$ cat config.mk
export PLATFORM = asap7
export DESIGN_NAME = bcd_updown_scan_counter
export DESIGN_NICKNAME = d
export VERILOG_FILES = /design/src/rtl/bcd_updown_scan_counter.sv
export SDC_FILE = /design/constraint.sdc
export NUM_CORES = 1
export LEC_CHECK = 0
export ABC_AREA = 1
export BUFFER_PORTS_ARGS = -buffer_cell BUFx4_ASAP7_75t_R
export CORE_UTILIZATION = 45
export CORNER = BC
export DETAILED_ROUTE_END_ITERATION = 10
export GPL_TIMING_DRIVEN = 0
export PLACE_DENSITY = 0.7
export RECOVER_POWER = 100
export SLEW_MARGIN = 20
export SYNTH_ARGS = -nofsm -noshare
export SYNTH_HDL_FRONTEND = slang
export SYNTH_SLANG_ARGS = --single-unit
$ cat constraint.sdc
# times in ps, capacitances in fF
create_clock -name clk -period 485 [get_ports clk]
set_input_delay 72.75 -clock clk [delete_from_list [all_inputs] [get_ports clk]]
set_output_delay 72.75 -clock clk [all_outputs]
set_load 0.5 [all_outputs]
$ cat src/rtl/bcd_updown_scan_counter.sv
// bcd_updown_scan_counter: debounced two-button BCD up/down counter with multiplexed 7-segment scan.
module bcd_updown_scan_counter #(
  parameter int DIGITS   = 2,
  parameter int DEB_DIV  = 1000000,
  parameter int DEB_LEN  = 3,
  parameter int SCAN_DIV = 10000
) (
  input  logic                  clk,
  input  logic                  rst_n,
  input  logic                  btn_up_i,
  input  logic                  btn_dn_i,
  input  logic                  clr_i,
  output logic [4*DIGITS-1:0]   bcd_o,
  output logic                  wrap_o,
  output logic [7:0]            seg_o,
  output logic [DIGITS-1:0]     an_o
);
  localparam int DW = DEB_DIV > 1 ? $clog2(DEB_DIV) : 1;
  localparam int SW = SCAN_DIV > 1 ? $clog2(SCAN_DIV) : 1;
  localparam int IW = DIGITS > 1 ? $clog2(DIGITS) : 1;

  logic [1:0]               sync1_q, sync2_q;
  logic [DW-1:0]            div_q, div_d;
  logic [1:0][DEB_LEN-1:0]  hist_q, hist_d;
  logic [1:0]               lvl_q, lvl_d, dly_q;
  logic [4*DIGITS-1:0]      bcd_q, bcd_d, inc, dec;
  logic                     wrap_q, wrap_d;
  logic [SW-1:0]            scan_q, scan_d;
  logic [IW-1:0]            idx_q, idx_d;
  logic [DIGITS-1:0]        an_q, an_d;
  logic [7:0]               seg_q, seg_d;
  logic                     tick, scan_tc, all9, all0, up, dn;
  logic [1:0]               press;
  logic [3:0]               sel;

  always_comb begin
    tick    = div_q == DW'(DEB_DIV - 1);
    div_d   = tick ? '0 : div_q + 1'b1;
    hist_d  = hist_q;
    lvl_d   = lvl_q;
    for (int b = 0; b < 2; b++) begin
      hist_d[b] = tick ? {hist_q[b][DEB_LEN-2:0], sync2_q[b]} : hist_q[b];
      lvl_d[b]  = &hist_q[b] ? 1'b1 : ~|hist_q[b] ? 1'b0 : lvl_q[b];
    end
    press = lvl_q & ~dly_q;
    up    = press[0];
    dn    = press[1];
    // ripple carry/borrow: a digit only moves when every lower digit wrapped
    inc  = bcd_q;
    dec  = bcd_q;
    all9 = 1'b1;
    all0 = 1'b1;
    for (int i = 0; i < DIGITS; i++) begin
      inc[4*i+:4] = !all9 ? bcd_q[4*i+:4] : bcd_q[4*i+:4] == 4'd9 ? 4'd0 : bcd_q[4*i+:4] + 4'd1;
      dec[4*i+:4] = !all0 ? bcd_q[4*i+:4] : bcd_q[4*i+:4] == 4'd0 ? 4'd9 : bcd_q[4*i+:4] - 4'd1;
      all9 = all9 & (bcd_q[4*i+:4] == 4'd9);
      all0 = all0 & (bcd_q[4*i+:4] == 4'd0);
    end
    bcd_d   = clr_i ? '0 : (up & dn) ? bcd_q : up ? inc : dn ? dec : bcd_q;
    wrap_d  = !clr_i && (up ^ dn) && (up ? all9 : all0);
    scan_tc = scan_q == SW'(SCAN_DIV - 1);
    scan_d  = scan_tc ? '0 : scan_q + 1'b1;
    idx_d   = !scan_tc ? idx_q : idx_q == IW'(DIGITS - 1) ? '0 : idx_q + 1'b1;
    an_d    = DIGITS'(1) << idx_d;
    sel     = '0;
    for (int i = 0; i < DIGITS; i++)
      if (IW'(i) == idx_d) sel = bcd_d[4*i+:4];
    case (sel)
      4'd1:    seg_d = 8'h60;
      4'd2:    seg_d = 8'hDA;
      4'd3:    seg_d = 8'hF2;
      4'd4:    seg_d = 8'h66;
      4'd5:    seg_d = 8'hB6;
      4'd6:    seg_d = 8'hBE;
      4'd7:    seg_d = 8'hE0;
      4'd8:    seg_d = 8'hFE;
      4'd9:    seg_d = 8'hF6;
      default: seg_d = 8'hFC;
    endcase
  end

  always_ff @(posedge clk or negedge rst_n)
    if (!rst_n) begin
      sync1_q <= '0;
      sync2_q <= '0;
      div_q   <= '0;
      hist_q  <= '0;
      lvl_q   <= '0;
      dly_q   <= '0;
      bcd_q   <= '0;
      wrap_q  <= 1'b0;
      scan_q  <= '0;
      idx_q   <= '0;
      an_q    <= DIGITS'(1);
      seg_q   <= 8'hFC;
    end else begin
      sync1_q <= {btn_dn_i, btn_up_i};
      sync2_q <= sync1_q;
      div_q   <= div_d;
      hist_q  <= hist_d;
      lvl_q   <= lvl_d;
      dly_q   <= lvl_q;
      bcd_q   <= bcd_d;
      wrap_q  <= wrap_d;
      scan_q  <= scan_d;
      idx_q   <= idx_d;
      an_q    <= an_d;
      seg_q   <= seg_d;
    end

  assign bcd_o  = bcd_q;
  assign wrap_o = wrap_q;
  assign an_o   = an_q;
  assign seg_o  = seg_q;
endmodule

==> results.md, run 1 <==
* Fin. Hold Viols at 0
* Total wire length at 912 um
* Peak VDD IR at 2.071 mV
* Share of cells above drive strength 1 at 19.12%
* Register area at 25.02 um^2
* Outcome: completed
* Vias/cell at 6.023
* RSZ-0062 raised after global routing: false
* Max cap viols at 0
* Worst Tran Pin Value at 260.0 ps
* First-pass GRT wire length at 1574 um
* Row cnt at 42
* Clock Latency Late Sink at 47 ps
* Min-delay worst type: input pin to flip-flop
* Crit-path max cell delay at 66 ps
* Drc violations at 0
* Max Transition Viols Final at 0
* Drt first pass iters at 2
* Post-synth top area cell: DFFASRHQNx1
* #FFs+latches synth at 66
* Antenna diodes at 0
* Final GP Congestion at 0.5318
* Core footprint at 129.2 um^2
* Worst setup margin at 158.9 ps
* CP delay by family, top: simple AND/OR/NAND/NOR gates
* Worst path cell trace: INVx4, NAND2x1, NOR2x1, NAND2x2, OAI21x1, AOI21x1, OAI21x1, OAI21x1, NAND2x2, NAND2x1, INVx1, NAND2x2
* Grt ovf at 0
* WP data arrival at 358 ps
* CTS root buf: BUFx4
* Period utilisation layout at 67.23%
* Yosys top cell area share at 42.28%
* Die height at 13.47 um
* Multi-input gate area at 29.42 um^2
* Hold_buf cts at 0
* Worst EP required at 517 ps
* Warnings from Yosys at 2
* Post-detail-place hpwl at 688 um
* Startpoint types: flip-flop
* Clk sinks at 66
* Critical-path top delay cell: NOR2x1
* Mean Syn Cell Area at 0.1406 um^2
* Largest net degree at the start of global routing at 67
* DR iter-0 viols at 41
* Num ports at 24
* Maximum clock frequency at 3.067 GHz
* Via count at 3656
* Hold path start: btn_up_i
* RR Startpoint: lvl_q[0]
* Crit end category: flip-flop
* CTS tree: built
* Top cells by area, synth: DFFASRHQNx1 42%, NOR2x1 7.1%, AOI21x1 6.9%, XOR2x2 6.0%, NAND2x1 5.9%
* Cell Area, Synth at 59.18 um^2
* Post-synth cell types at 34
* Vias in the first global route at 3535
* Initial core utilization at 45.80%
* Leakage at 36.52 nW
* Per-cell routed wire length at 1.502 um
* Critical path launch point: lvl_q[0]
* Clock Pin Slew Worst Setup and Hold Paths at 16 ps
* Slew margin rel. at 18.76%
* Deepest clock path buffer count at 2
* Clk_skew at 3.080 ps
* Pwr dens at 4563 nW/um^2
* Die width at 13.47 um
* Post-CTS resize count at 0
* Maximum fanout along the worst path at 10
* Area grow syn2layout at 14.83%
* Cells after Synth at 421
* Fillers at 696
* Final setup violation count at 0
* Die Area at 181.4 um^2
* WS Path Type: flip-flop to flip-flop
* Post-CTS Setup Repair Bufs at 0
* # port buffers at 21
* NumNets Final at 523
* Total negative slack at 0 ps
* Dpl ws at 217.5 ps
* H-tree levels at 3
* WP buf/inv at 2
* Total CTS buffers at 9
* Final hold slack at 28.90 ps
* Fin crit period at 326.1 ps
* Number of routed nets with antenna violations at 0
* Register area share after synthesis at 42.28%
* All-layer global routing usage at 6.761%
-- layer usage --
layer  GRT usage [%]  wire length (um)  vias up
M7                 0                 0        -
M6                 0                 0        0
M5             2.378                26        0
M4             1.921                58       26
M3             14.28               479      131
M2             14.39               349     2040
M1                 -                 -     1459
-- cells in the final DEF (no fill, tap or decap), types with 11 or more instances in the layout --
cell,instances
INVx1,67
DFFASRHQNx1,66
TIEHIx1,66
NOR2x1,51
NAND2x1,44
AOI21x1,35
BUFx4,29
OAI21x1,25
XOR2x2,22
AO21x1,18
AND3x1,17
BUFx2,11
-- registers in the layout, indices dropped and copies added, names as in the netlist --
register / count
an_o: 2
bcd_o: 8
div_q: 20
dly_q: 2
hist_q: 6
lvl_q: 2
scan_q: 14
seg_o: 7
sync1_q: 2
sync2_q: 2
wrap_o: 1
-- where the power goes --
| part | internal, mW | switching, mW |
|---|---|---|
| Clock | 0.0956 | 0.0751 |
| Combinational | 0.00131 | 0.0105 |
| Sequential | 0.127 | 0.000233 |
| Total | 0.224 | 0.0859 |
-- Yosys cell counts (all sizes together) --
master	n
XOR2	22
NAND2	51
AND5	2
TIELO	1
NOR2	52
AND4	5
OR2	1
NOR3	8
AO21	18
TIEHI	1
DFFASRHQN	66
INV	71
AOI211	1
OR4	4
OR3	3
AND3	17
OR5	1
OA21	5
OAI21	25
AND2	12
BUF	10
XNOR2	1
NAND3	9
AOI21	35
-- worst register-to-register path: cells and delay by family (launching register included) --
family                 cells  stage delay, ps
and+or+nand+nor            6             172
AOI/OAI and AO/OA          4              64
DFF                        1              52
buffers and inverters      2              24
-- through the flow --
step	util [%]	total power [mW]	instance area, um^2	instances
finish	52.60	0.3101	67.96	607
global placement	51.56	0.1428	66.62	591
CTS	53.10	0.3131	68.61	607
global route	52.60	0.3202	67.96	607
detailed placement	51.56	0.1429	66.62	591
floorplan	-	0.1376	62.02	486
-- path summary, 6_finish.rpt --
path / endpoint / slack, ps / depth (start not counted)
min reg2reg: sync2_q[1] / 29 / 1
max: seg_o[6] / 159 / 12
max reg2reg: seg_o[6] / 159 / 12
min in group asynchronous: scan_q[11] / 59 / 1
min: sync1_q[0] / 29 / 1
max in group asynchronous: seg_o[2] / 318 / 1
-- area by class of cell --
class / count / share of cell area [%]
Clock buffer: 14 / 2.660
Tap cell: 84 / 3.604
Buffer: 10 / 1.094
Sequential cell: 66 / 36.82
Timing Repair Buffer: 21 / 3.111
Inverter: 71 / 4.827
Clock inverter: 2 / 0.2789
Tie cell: 67 / 4.312
Multi-Input combinational cell: 272 / 43.30
-- cell families (layout without fill, tap and decap cells) --
group,after synthesis,after routing,share of synthesized area [%]
simple gates,165,165,28.53
compound gates,84,84,15.64
buf+inv,81,118,7.169
flops,66,66,42.28
xor+xnor,23,23,6.233
other cells,2,67,0.1478
No activity file was read; power rests on OpenSTA's default activity.
==> inputs of run 2 (changes only) <==
==> constraint.sdc (replaced) <==
# times in ps, capacitances in fF
create_clock -name clk -period 300 [get_ports clk]
set_input_delay 45 -clock clk [delete_from_list [all_inputs] [get_ports clk]]
set_output_delay 45 -clock clk [all_outputs]
set_load 0.5 [all_outputs]
==> results.md, run 2 (same netlist as run 1, synthesis figures left out) <==
* WP data arrival at 314 ps
* Clock Pin Slew Worst Setup and Hold Paths at 16 ps
* Pwr dens at 7336 nW/um^2
* Critical path launch point: bcd_o[3]
* Fin. Hold Viols at 0
* Antenna diodes at 0
* All-layer global routing usage at 6.761%
* RR Startpoint: bcd_o[3]
* Worst EP required at 332 ps
* FF-to-FF path depth at 11
* CTS tree: built
* NumNets Final at 525
* Max reg flops at 20
* Clk sinks at 66
* Number of cells on the worst hold path at 2
* Startpoint types: flip-flop
* Post-Layout Cell Count at 609
* DP Cell Count at 591
* Area grow syn2layout at 15.52%
* # port buffers at 21
* CTS root buf: BUFx4
* Max cap viols at 0
* Max Transition Viols Final at 0
* Post-CTS Setup Repair Bufs at 0
* Slew margin rel. at 22.47%
* Maximum clock frequency at 3.554 GHz
* Peak VDD IR at 3.348 mV
* Fin crit period at 281.3 ps
* Worst Tran Pin Value at 248.1 ps
* First-pass GRT wire length at 1574 um
* Core footprint at 129.2 um^2
* Row cnt at 42
* Die height at 13.47 um
* H-tree levels at 3
* Per-cell routed wire length at 1.506 um
* Vias/cell at 6.026
* Post-detail-place hpwl at 688 um
* Drt first pass iters at 3
* Outcome: completed
* RSZ-0062 raised after global routing: false
* Largest net degree at the start of global routing at 67
* Clock Latency Late Sink at 47 ps
* Grt ovf at 0
* Total wire length at 917 um
* Hold path start: btn_dn_i
* DR iter-0 viols at 42
* Leakage at 36.92 nW
* Initial core utilization at 45.80%
* Min-delay worst type: input pin to flip-flop
* WS Path Type: flip-flop to flip-flop
* Die Area at 181.4 um^2
* Largest Register: div_q
* Total negative slack at 0 ps
* Period utilisation layout at 93.78%
* Vias in the first global route at 3549
* Most frequent cells in the layout: 66 x DFFASRHQNx1, 66 x TIEHIx1, 65 x INVx1, 48 x NOR2x1, 43 x NAND2x1
* Clk_skew at 3.081 ps
* Deepest clock path buffer count at 2
* Total CTS buffers at 9
* Die width at 13.47 um
* Crit end category: flip-flop
* Placed Area at 66.62 um^2
* Via count at 3670
* Maximum fanout along the worst path at 8
* Final GP Congestion at 0.5318
* Num ports at 24
* Final hold slack at 12.96 ps
* Post-route cell area at 68.37 um^2
* Share of cells above drive strength 1 at 20.57%
* Drc violations at 0
* Final setup violation count at 0
* Number of routed nets with antenna violations at 0
## run 2: cell types whose count changed in the layout (fill, tap and decap cells not counted), sizes merged
| cell | before | now |
|---|---|---|
| BUF | 45 | 47 |
## run 2: path summary, 6_finish.rpt
path	slack (ps)	end
worst max-delay path	19	seg_o[6]
worst min-delay path	13	sync1_q[1]
worst max register to register	19	seg_o[6]
worst min register to register	29	sync2_q[1]
max in group asynchronous	164	seg_o[2]
min in group asynchronous	35	scan_q[11]
## run 2: routing by layer
metal	wire (um)	global-route usage (%)	share of wire, %
M5	26	2.378	2.8
M4	60	2.009	6.5
M3	484	14.28	53
M2	346	14.31	38
M6	0	0	0
M7	0	0	0
## run 2: area by class of cell
cell class	count	area [um^2]
Fill cell	695	60.84
Multi-Input combinational cell	272	29.66
Sequential cell	66	25.02
Inverter	71	3.310
Tie cell	67	2.931
Tap cell	84	2.449
Timing Repair Buffer	23	2.260
Clock buffer	14	1.808
Buffer	10	0.7436
Clock inverter	2	0.1895
## run 2: critical path: stages (launching register included)
cell and delay, ps:
DFFASRHQNx1 50, INVx1 22, NAND2x1 22, NOR2x1 37, NAND2x2 19, OAI21x1 16, OR2x2 22, AND2x4 15
OAI21x1 19, NAND2x2 12, AND2x4 20, NAND2x2 9
## run 2: report_power, final
group          switching, mW  internal, mW  leakage, nW
Clock                  0.121         0.155         1.64
Sequential          0.000377         0.206         7.07
Combinational         0.0172       0.00255         28.2
Total                  0.139         0.363         36.9
## run 2: what timing repair did
item                                   4_1_cts  5_1_grt
setup endpoints to repair                    0        0
endpoints found under the hold margin        2        0
hold buffers                                 2        0
resized for setup                            0        0
## run 2: per-stage QoR
step,power [mW],setup slack (ps),util [%]
2_1_floorplan,0.2224,52.11,-
3_3_place_gp,0.2309,33.71,51.56
3_5_place_dp,0.2310,32.54,51.56
4_1_cts,0.5067,29.94,53.22
5_1_grt,0.5182,8.526,52.91
6_report,0.5016,18.65,52.91
==> inputs of run 3 (changes only) <==
--- a/config.mk
+++ b/config.mk
@@ -11,6 +11,7 @@
 export CORNER = BC
 export DETAILED_ROUTE_END_ITERATION = 10
 export GPL_TIMING_DRIVEN = 0
+export MAX_ROUTING_LAYER = M5
 export PLACE_DENSITY = 0.7
 export RECOVER_POWER = 100
 export SLEW_MARGIN = 20
==> results.md, run 3 (same netlist as run 1, synthesis figures left out) <==
* WHS Endpoint: sync1_q[1]
* # port buffers at 21
* Via count at 3661
* Total CTS buffers at 9
* Most frequent cells in the layout: 66 x DFFASRHQNx1, 66 x TIEHIx1, 65 x INVx1, 48 x NOR2x1, 43 x NAND2x1
* Antenna diodes at 0
* CP delay by family, top: simple AND/OR/NAND/NOR gates
* Period utilisation layout at 93.65%
* Area grow syn2layout at 15.52%
* NumNets Final at 525
* RR Startpoint: bcd_o[3]
* Drt first pass iters at 3
* Fillers at 695
* Dpl ws at 32.43 ps
* Outcome: completed
* Vias/cell at 6.011
* Slew margin rel. at 22.66%
* Max Transition Viols Final at 0
* Worst setup margin at 19.05 ps
* Reg2Reg Capture Point: seg_o[6]
* Peak VDD IR at 3.350 mV
* Clock Latency Late Sink at 47 ps
* Min-delay worst type: input pin to flip-flop
* Final setup violation count at 0
* WP data arrival at 313 ps
* Total wire length at 915 um
* Num ports at 24
* Core footprint at 129.2 um^2
* Die Area at 181.4 um^2
* Worst Tran Pin Value at 247.5 ps
* Pwr dens at 7340 nW/um^2
* Die height at 13.47 um
* Total negative slack at 0 ps
* Per-cell routed wire length at 1.502 um
* Max cap viols at 0
* Share of cells above drive strength 1 at 20.57%
* Drc violations at 0
* WP buf/inv at 1
* Number of cells on the worst hold path at 2
* Largest net degree at the start of global routing at 67
* Fin crit period at 280.9 ps
* All-layer global routing usage at 8.806%
* CTS tree: built
* Crit end category: flip-flop
* Fin. Hold Viols at 0
* Critical-path top delay cell: DFFASRHQNx1
* RSZ-0062 raised after global routing: false
* Grt ovf at 0
* Worst path cell trace: INVx1, NAND2x1, NOR2x1, NAND2x2, OAI21x1, OR2x2, AND2x4, OAI21x1, NAND2x2, AND2x4, NAND2x2
* Hold path start: btn_dn_i
* Crit-path max cell delay at 50 ps
* Initial core utilization at 45.80%
* H-tree levels at 3
* Clk_skew at 3.047 ps
* Total power at 0.5018 mW
* Clk sinks at 66
* Largest Register: div_q
* DR iter-0 viols at 34
* WS Path Type: flip-flop to flip-flop
* Maximum fanout along the worst path at 8
* Vias in the first global route at 3545
* CTS root buf: BUFx4
* Final GP Congestion at 0.5584
* Leakage at 36.92 nW
* Startpoint types: flip-flop
* First-pass GRT wire length at 1573 um
* Maximum clock frequency at 3.559 GHz
* Clock Pin Slew Worst Setup and Hold Paths at 16 ps
* Post-detail-place hpwl at 688 um
* Max reg flops at 20
* Deepest clock path buffer count at 2
* Worst path most repeated cell: NAND2x2
* Row cnt at 42
* Post-CTS Setup Repair Bufs at 0
* Die width at 13.47 um
* R2R Setup Slk at 19 ps
* FF-to-FF path depth at 11
* Number of routed nets with antenna violations at 0
* Worst EP required at 332 ps
==> run 3: cell counts in the layout (fill, tap and decap cells not counted) <==
No cell type changed its count.
==> run 3: per-stage QoR <==
stage | utilization, % | area (um^2) | cells | hold slack, ps
2_1_floorplan | - | 62.02 | 486 | 19.21
3_3_place_gp | 51.56 | 66.62 | 591 | 30.91
3_5_place_dp | 51.56 | 66.62 | 591 | 31.49
4_1_cts | 53.22 | 68.76 | 609 | 10.61
5_1_grt | 52.91 | 68.37 | 609 | 9.977
6_report | 52.91 | 68.37 | 609 | 13.03
==> run 3: layout make-up <==
type	instances	area, um^2	area share (%)
Timing Repair Buffer	23	2.260	3.306
Clock inverter	2	0.1895	0.2772
Tie cell	67	2.931	4.287
Inverter	71	3.310	4.841
Sequential cell	66	25.02	36.60
Clock buffer	14	1.808	2.644
Multi-Input combinational cell	272	29.66	43.38
Buffer	10	0.7436	1.088
Tap cell	84	2.449	3.583
==> run 3: how the worst max path moves through the flow <==
stage	startpoint	endpoint	slack, ps	cells past startpoint
after detailed placement	bcd_o[3]	seg_o[6]	32	11
after CTS	bcd_o[3]	seg_o[6]	30	11
after global placement	bcd_o[3]	seg_o[6]	34	11
after floorplan	scan_q[0]	seg_o[6]	52	12
final	bcd_o[3]	seg_o[6]	19	11
after global routing	bcd_o[3]	seg_o[6]	9	11
==> run 3: where the power goes <==
group	internal (mW)	leakage (nW)	total, mW	switching [mW]
clock network	0.155	1.64	0.276	0.121
registers	0.206	7.07	0.206	0.000378
logic	0.00255	28.2	0.0197	0.0171
total	0.363	36.9	0.502	0.139
==> run 3: repair_timing <==
| item | CTS | global route |
|---|---|---|
| gates resized for setup | 0 | 0 |
| hold endpoints to repair | 2 | 0 |
| hold buffers | 2 | 0 |
==> run 3: layer usage <==
| metal | share of wire [%] | global-route usage (%) | wire length, um |
|---|---|---|---|
| M2 | 38 | 14.35 | 348 |
| M3 | 53 | 14.26 | 483 |
| M4 | 6.2 | 1.943 | 57 |
| M5 | 2.7 | 2.401 | 25 |
| M6 | 0 | - | 0 |
| M7 | 0 | - | 0 |
